File: config.mk
export PLATFORM = asap7
export DESIGN_NAME = uart_rx_core
export DESIGN_NICKNAME = d
export VERILOG_FILES = /design/src/rtl/uart_rx_core.sv
export SDC_FILE = /design/constraint.sdc
export NUM_CORES = 1
export LEC_CHECK = 0
export ABC_CLOCK_PERIOD_IN_PS = 260
export BUFFER_PORTS_ARGS = -buffer_cell BUFx2_ASAP7_75t_R
export CAP_MARGIN = 5
export CORE_AREA = 1 1 6.5 9.4
export CORNER = TC
export CTS_CLUSTER_DIAMETER = 20
export CTS_CLUSTER_SIZE = 24
export DETAILED_ROUTE_END_ITERATION = 10
export DIE_AREA = 0 0 7.5 10.4
export SLEW_MARGIN = 10
export SYNTH_ARGS = -nofsm -noshare
export SYNTH_HDL_FRONTEND = slang
export SYNTH_SLANG_ARGS = --single-unit
export TNS_END_PERCENT = 30
File: constraint.sdc
# times in ps, capacitances in fF
create_clock -name i_Clock -period 260 [get_ports i_Clock]
set_clock_uncertainty 15 [all_clocks]
set_input_delay 26 -clock i_Clock [delete_from_list [all_inputs] [get_ports i_Clock]]
set_output_delay 26 -clock i_Clock [all_outputs]
set_load 5 [all_outputs]
File: src/rtl/uart_rx_core.sv
// 8N1 UART receiver: two-flop input synchronizer, centre-of-bit sampling FSM,
// one-cycle data-valid and frame-error strobes.
module uart_rx_core #(
  parameter int CLKS_PER_BIT = 20
) (
  input  logic       i_Clock,
  input  logic       i_Reset,
  input  logic       i_Rx_Serial,
  output logic       o_Rx_DV,
  output logic [7:0] o_Rx_Byte,
  output logic       o_Rx_Frame_Err
);

  localparam int CNT_W = $clog2(CLKS_PER_BIT);
  localparam logic [CNT_W-1:0] CNT_MID  = CNT_W'((CLKS_PER_BIT - 1) / 2);
  localparam logic [CNT_W-1:0] CNT_LAST = CNT_W'(CLKS_PER_BIT - 1);

  typedef enum logic [2:0] {
    IDLE,
    START,
    DATA,
    STOP,
    CLEANUP
  } state_t;

  state_t           state, state_d;
  logic [CNT_W-1:0] clk_cnt, clk_cnt_d;
  logic [2:0]       bit_idx, bit_idx_d;
  logic [7:0]       byte_d;
  logic             dv_d, err_d;
  logic             rx_p0, rx_p1;
  logic             rx_s;

  // Stage p0/p1: metastability synchronizer, idles high
  always_ff @(posedge i_Clock) begin
    if (i_Reset) begin
      rx_p0 <= 1'b1;
      rx_p1 <= 1'b1;
    end else begin
      rx_p0 <= i_Rx_Serial;
      rx_p1 <= rx_p0;
    end
  end

  assign rx_s = rx_p1;

  always_comb begin
    state_d   = state;
    clk_cnt_d = clk_cnt;
    bit_idx_d = bit_idx;
    byte_d    = o_Rx_Byte;
    dv_d      = 1'b0;
    err_d     = 1'b0;
    case (state)
      IDLE: begin
        clk_cnt_d = '0;
        bit_idx_d = 3'd0;
        if (!rx_s) state_d = START;
      end
      START: begin
        if (clk_cnt == CNT_MID) begin
          clk_cnt_d = '0;
          // Line back high at mid start bit means it was only a glitch
          state_d   = rx_s ? IDLE : DATA;
        end else begin
          clk_cnt_d = clk_cnt + 1'b1;
        end
      end
      DATA: begin
        if (clk_cnt == CNT_LAST) begin
          clk_cnt_d       = '0;
          byte_d[bit_idx] = rx_s;
          if (bit_idx == 3'd7) begin
            bit_idx_d = 3'd0;
            state_d   = STOP;
          end else begin
            bit_idx_d = bit_idx + 3'd1;
          end
        end else begin
          clk_cnt_d = clk_cnt + 1'b1;
        end
      end
      STOP: begin
        if (clk_cnt == CNT_LAST) begin
          clk_cnt_d = '0;
          dv_d      = rx_s;
          err_d     = !rx_s;
          state_d   = CLEANUP;
        end else begin
          clk_cnt_d = clk_cnt + 1'b1;
        end
      end
      CLEANUP: begin
        state_d = IDLE;
      end
      default: begin
        state_d   = IDLE;
        clk_cnt_d = '0;
        bit_idx_d = 3'd0;
      end
    endcase
  end

  // Stage p2: FSM state and registered outputs
  always_ff @(posedge i_Clock) begin
    if (i_Reset) begin
      state          <= IDLE;
      clk_cnt        <= '0;
      bit_idx        <= 3'd0;
      o_Rx_Byte      <= 8'h00;
      o_Rx_DV        <= 1'b0;
      o_Rx_Frame_Err <= 1'b0;
    end else begin
      state          <= state_d;
      clk_cnt        <= clk_cnt_d;
      bit_idx        <= bit_idx_d;
      o_Rx_Byte      <= byte_d;
      o_Rx_DV        <= dv_d;
      o_Rx_Frame_Err <= err_d;
    end
  end

endmodule

==> report_table.html <==
<table>
<tr><th>Metric</th><th>Value</th></tr>
<tr><th colspan="2">Run status</th></tr>
<tr><td>Result of the run</td><td>finished clean</td></tr>
<tr><th colspan="2">Logic synthesis</th></tr>
<tr><td>Post-synthesis compound-gate area fraction</td><td>20.7%</td></tr>
<tr><td>Largest family of logic cells by synthesized area</td><td>simple AND/OR/NAND/NOR gates</td></tr>
<tr><td>Adder-Cell Fraction of Synth Area</td><td>0%</td></tr>
<tr><td>Count of different cell masters after synthesis</td><td>27</td></tr>
<tr><td>Cell types with the largest area share after synthesis</td><td>DFFHQNx1 (38%), AO21x1 (6.0%), INVx1 (5.8%)</td></tr>
<tr><td>Post-synthesis average cell area</td><td>0.123 sq um</td></tr>
<tr><td>Xor-xnor portion of the synthesized cell area</td><td>1.83%</td></tr>
<tr><td>Syn Std Cell Area</td><td>between 15 and 20 sq um</td></tr>
<tr><td>Fraction of post-synthesis cell area in the top cell type by area</td><td>38.3%</td></tr>
<tr><td>Simple-gate portion of the synthesized area</td><td>29.1%</td></tr>
<tr><td>Number of warnings printed during yosys synthesis</td><td>1</td></tr>
<tr><td>Library cell occupying the most area in the post-synthesis netlist</td><td>DFFHQNx1</td></tr>
<tr><td>Flops &amp; latches, synth</td><td>23</td></tr>
<tr><td>Part of the Yosys area used for sequential elements</td><td>38.3%</td></tr>
<tr><td>Post-synthesis net count</td><td>145</td></tr>
<tr><td>Mapped Cells</td><td>roughly 140</td></tr>
<tr><th colspan="2">Route</th></tr>
<tr><td>Number of detailed-routing iterations run before antenna repair</td><td>3</td></tr>
<tr><td>DRC violations left</td><td>0</td></tr>
<tr><td>Count of vias placed by the detailed router</td><td>1297</td></tr>
<tr><td>Drt initial violations</td><td>17</td></tr>
<tr><td>Ratio of routed vias to standard cells</td><td>5.52</td></tr>
<tr><td>Number of routed nets with antenna violations</td><td>0</td></tr>
<tr><td>Total wirelength of the detailed-routed design</td><td>328 microns</td></tr>
<tr><td>Final routed wire length divided by cell count</td><td>between 1 and 1.5 microns</td></tr>
<tr><th colspan="2">STA</th></tr>
<tr><td>Setup repair after global routing missed its margin</td><td>true</td></tr>
<tr><td>Final count of hold timing violations</td><td>0</td></tr>
<tr><td>Shortest period the worst path allows</td><td>258 ps</td></tr>
<tr><td>Max Slew Vio Count</td><td>0</td></tr>
<tr><td>Fmax achieved</td><td>3.87 GHz</td></tr>
<tr><td>Max-slew headroom at the worst pin</td><td>~78%</td></tr>
<tr><td>Setup-failing EPs final</td><td>0</td></tr>
<tr><td>Pin slew with the least headroom to its limit</td><td>~70 ps</td></tr>
<tr><td>Tcrit/Tclk final</td><td>99.4%</td></tr>
<tr><th colspan="2">Floorplan</th></tr>
<tr><td>Std cell rows</td><td>30</td></tr>
<tr><td>Chip width</td><td>7.50 microns</td></tr>
<tr><td>Starting utilization of the core area</td><td>39.6%</td></tr>
<tr><td>Die ar.</td><td>78.0 sq um</td></tr>
<tr><td>Area inside the core boundary</td><td>44.2 sq um</td></tr>
<tr><td># IOs</td><td>13</td></tr>
<tr><td>Die Y-Extent</td><td>10.4 microns</td></tr>
<tr><th colspan="2">Clock tree</th></tr>
<tr><td>Clock latency on the worst-skew pair</td><td>50 ps</td></tr>
<tr><td>Clk pin slew, worst setup/hold paths</td><td>~44 ps</td></tr>
<tr><td>Cts bufs inserted</td><td>3</td></tr>
<tr><td>Clock tree from TritonCTS</td><td>built</td></tr>
<tr><td>CTS root buffer</td><td>BUFx2</td></tr>
<tr><td>Count of H-tree levels built during CTS</td><td>1</td></tr>
<tr><td>Clock sink count</td><td>23</td></tr>
<tr><td>Number of buffers on the longest clock path</td><td>2</td></tr>
<tr><th colspan="2">Power</th></tr>
<tr><td>Power dissipated by switching net loads</td><td>~110 uW</td></tr>
<tr><td>Comb power frac</td><td>37.4%</td></tr>
<tr><td>VDD IR max</td><td>8320 uV</td></tr>
<tr><td>Leakage power of the design</td><td>about 21 nW</td></tr>
<tr><td>Internal Power</td><td>233 uW</td></tr>
<tr><td>Flop pwr share</td><td>37.6%</td></tr>
<tr><td>Clock network fraction of design power</td><td>25.0%</td></tr>
<tr><td>Fraction of power spent switching nets</td><td>31.1%</td></tr>
<tr><td>Pwr Density</td><td>between 15000 and 20000 nW/um^2</td></tr>
<tr><th colspan="2">Run</th></tr>
<tr><td>Maximum capacitance violations</td><td>0</td></tr>
<tr><th colspan="2">Global route</th></tr>
<tr><td>Global-route wire length before repair</td><td>534 microns</td></tr>
<tr><td>Maximum number of pins on one net before global-route repair</td><td>15</td></tr>
<tr><td>Combined global-route utilization of all metal layers</td><td>between 5 and 6%</td></tr>
<tr><td>Overall overflow remaining after global route</td><td>0</td></tr>
<tr><td>Via count of the first global-routing pass</td><td>~1300</td></tr>
<tr><th colspan="2">Setup path</th></tr>
<tr><td>Critical-path cell list</td><td>OR5x1 &gt; OR3x1 &gt; OR4x1 &gt; AOI21x1</td></tr>
<tr><td>FF-to-FF setup slack</td><td>2 ps</td></tr>
<tr><td>Reg-to-reg critical path startpoint</td><td>clk_cnt[0]</td></tr>
<tr><td>Critical Path Start Type</td><td>flop</td></tr>
<tr><td>Endpoint of the lowest-slack register-to-register path</td><td>o_Rx_Byte[6]</td></tr>
<tr><td>Data arrival time of the worst path</td><td>~280 ps</td></tr>
<tr><td>Slowest stage cell, crit path</td><td>DFFHQNx2</td></tr>
<tr><td>Buf+Inv Stages, Crit Path</td><td>0</td></tr>
<tr><td>Longest individual stage delay on the worst path</td><td>82 ps</td></tr>
<tr><td>Top cell family by delay on the critical path</td><td>simple AND/OR/NAND/NOR gates</td></tr>
<tr><td>Path type of the worst setup path</td><td>reg -&gt; reg</td></tr>
<tr><td>Largest driver fanout on the critical path</td><td>6</td></tr>
<tr><td>Reg2reg path depth</td><td>4</td></tr>
<tr><td>Critical Path End Type</td><td>flop</td></tr>
<tr><td>Worst path required time</td><td>282 ps</td></tr>
<tr><th colspan="2">Worst hold path</th></tr>
<tr><td>Cell depth of the worst min-delay path</td><td>4</td></tr>
<tr><td>HP Class</td><td>in -&gt; reg</td></tr>
<tr><td>End point of the most critical hold path</td><td>clk_cnt[3]</td></tr>
<tr><td>Hold path startpoint</td><td>i_Reset</td></tr>
<tr><th colspan="2">Placement</th></tr>
<tr><td>Count of input and output buffers</td><td>12</td></tr>
<tr><td>Routability congestion estimate from global placement</td><td>0.487</td></tr>
<tr><td>Placement Cell Area</td><td>between 20 and 25 sq um</td></tr>
<tr><td>Post-detail-place hpwl</td><td>263 microns</td></tr>
<tr><th colspan="2">Layout</th></tr>
<tr><td>Area growth from synthesis to layout</td><td>27.3%</td></tr>
<tr><td>Area occupied by multi-input gates</td><td>~9 sq um</td></tr>
<tr><td>Share of cells above drive strength 1</td><td>37.1%</td></tr>
<tr><td>Ant diodes</td><td>0</td></tr>
<tr><td>Final Instance Area</td><td>about 22 sq um</td></tr>
<tr><td>Final layout net count</td><td>179</td></tr>
<tr><td>Area taken by flip-flops and latches</td><td>6.72 sq um</td></tr>
<tr><td>Final core area utilization</td><td>about half</td></tr>
<tr><td>Filler Cell Count</td><td>242</td></tr>
</table>
==> layout make-up <==
cell class	instances	share of cell area, %
clock buffers	4	2.95
flip-flops and latches	23	30.2
inverters	24	4.91
multi-input cells	88	40.7
repair buffers	36	13.4
well taps	60	7.86
==> power by group through the flow <==
stage          clock network (mW)  registers [mW]  logic [mW]
3_3_place_gp                    0           0.131       0.122
5_1_grt                    0.0889           0.128       0.132
2_1_floorplan                   0           0.133      0.0922
4_1_cts                    0.0856           0.127       0.124
6_report                   0.0844           0.127       0.126
3_5_place_dp                    0           0.131       0.123
==> placed cells by master, fill, tap and decap left out <==
cell type  Yosys  layout
INVx1         23      22
DFFHQNx1      23      22
BUFx3          2      20
BUFx2          3      18
AO21x1        12      12
NAND2x1        9       9
AND3x1        10       9
AND2x2         9       9
OR3x1          8       8
NOR2x1         5       5
OR5x1          4       4
AOI211x1       4       4
AND4x1         4       4
OA211x2        3       3
AOI21x1        3       3
OAI21x1        3       3
OR4x1          2       2
OR2x2          2       2
XNOR2x2        2       2
OA21x2         2       2
INVx3          1       1
INVx2          0       1
AND4x2         1       1
AND3x2         0       1
OR5x2          1       1
AO221x1        1       1
AO22x1         2       1
AO22x2         0       1
AOI221x1       1       1
DFFHQNx2       0       1
BUFx24         0       1
BUFx6f         2       1
==> kinds of logic (layout without fill, tap and decap cells) <==
kind of cell	Yosys count	in the layout
compound gates	31	31
xor+xnor	2	2
buf+inv	31	64
flops	23	23
simple gates	55	55
==> Yosys cell counts <==
master / number
OR4x1: 2
NAND2x1: 9
AOI21x1: 3
OR2x2: 2
NOR2x1: 5
AND2x2: 9
OR5x2: 1
BUFx2: 3
INVx3: 1
OR5x1: 4
OA211x2: 3
AND4x1: 4
OR3x1: 8
AND4x2: 1
AOI221x1: 1
DFFHQNx1: 23
AO21x1: 12
AO22x1: 2
AO221x1: 1
OAI21x1: 3
BUFx6f: 2
AOI211x1: 4
INVx1: 23
AND3x1: 10
OA21x2: 2
BUFx3: 2
XNOR2x2: 2
==> worst max path at each step <==
stage                from      endpoint  slack (ps)  cells after the start
5_1_grt        clk_cnt[0]  o_Rx_Byte[6]          -2                      4
4_1_cts        clk_cnt[2]  o_Rx_Byte[3]        -0.1                      6
3_3_place_gp   clk_cnt[2]  o_Rx_Byte[3]          -3                      6
2_1_floorplan  clk_cnt[2]  o_Rx_Byte[7]          -7                      6
6_report       clk_cnt[0]  o_Rx_Byte[6]           2                      4
3_5_place_dp   clk_cnt[2]  o_Rx_Byte[3]          -5                      6
==> state kept, by name, summed over array words and instances, names as in the netlist <==
name	flops
bit_idx	3
clk_cnt	5
o_Rx_Byte	8
o_Rx_DV	1
o_Rx_Frame_Err	1
rx_p0	1
rx_p1	1
state	3
==> metrics by stage <==
stage	std cells	TNS [ps]	hold WS, ps	power (mW)	setup WS [ps]
global placement	226	-7.19	30.8	0.254	-2.91
global route	235	-10.4	1.56	0.349	-2.47
finish	235	0	3.02	0.338	1.58
CTS	236	-0.148	0.853	0.337	-0.148
floorplan	142	-10.3	21.1	0.225	-7.47
detailed placement	226	-14.9	31.5	0.255	-4.98
==> routing by layer <==
| metal | vias to the layer above | GRT usage, % | wire, microns |
|---|---|---|---|
| M6 | 0 | 0 | 0 |
| M3 | 43 | 13.3 | 194 |
| M4 | 11 | 1.14 | 14 |
| M5 | 0 | 1.94 | 9 |
| M7 | - | 0 | 0 |
| M2 | 692 | 8.71 | 110 |
| M1 | 551 | - | - |
==> timing repair <==
action / in CTS / in global routing
gates resized for setup: 0 / 5
hold buffers: 3 / 0
endpoints found under the setup margin: 8 / 9
hold endpoints to repair: 8 / 0
pin swaps: 1 / 6
setup buffers: 3 / 0
==> worst min-delay path: cells and delay by family <==
family | cells | cell delay (ps)
buffers and inverters | 3 | 44
and+or+nand+nor | 1 | 19
(Power assumes the default switching activity.)
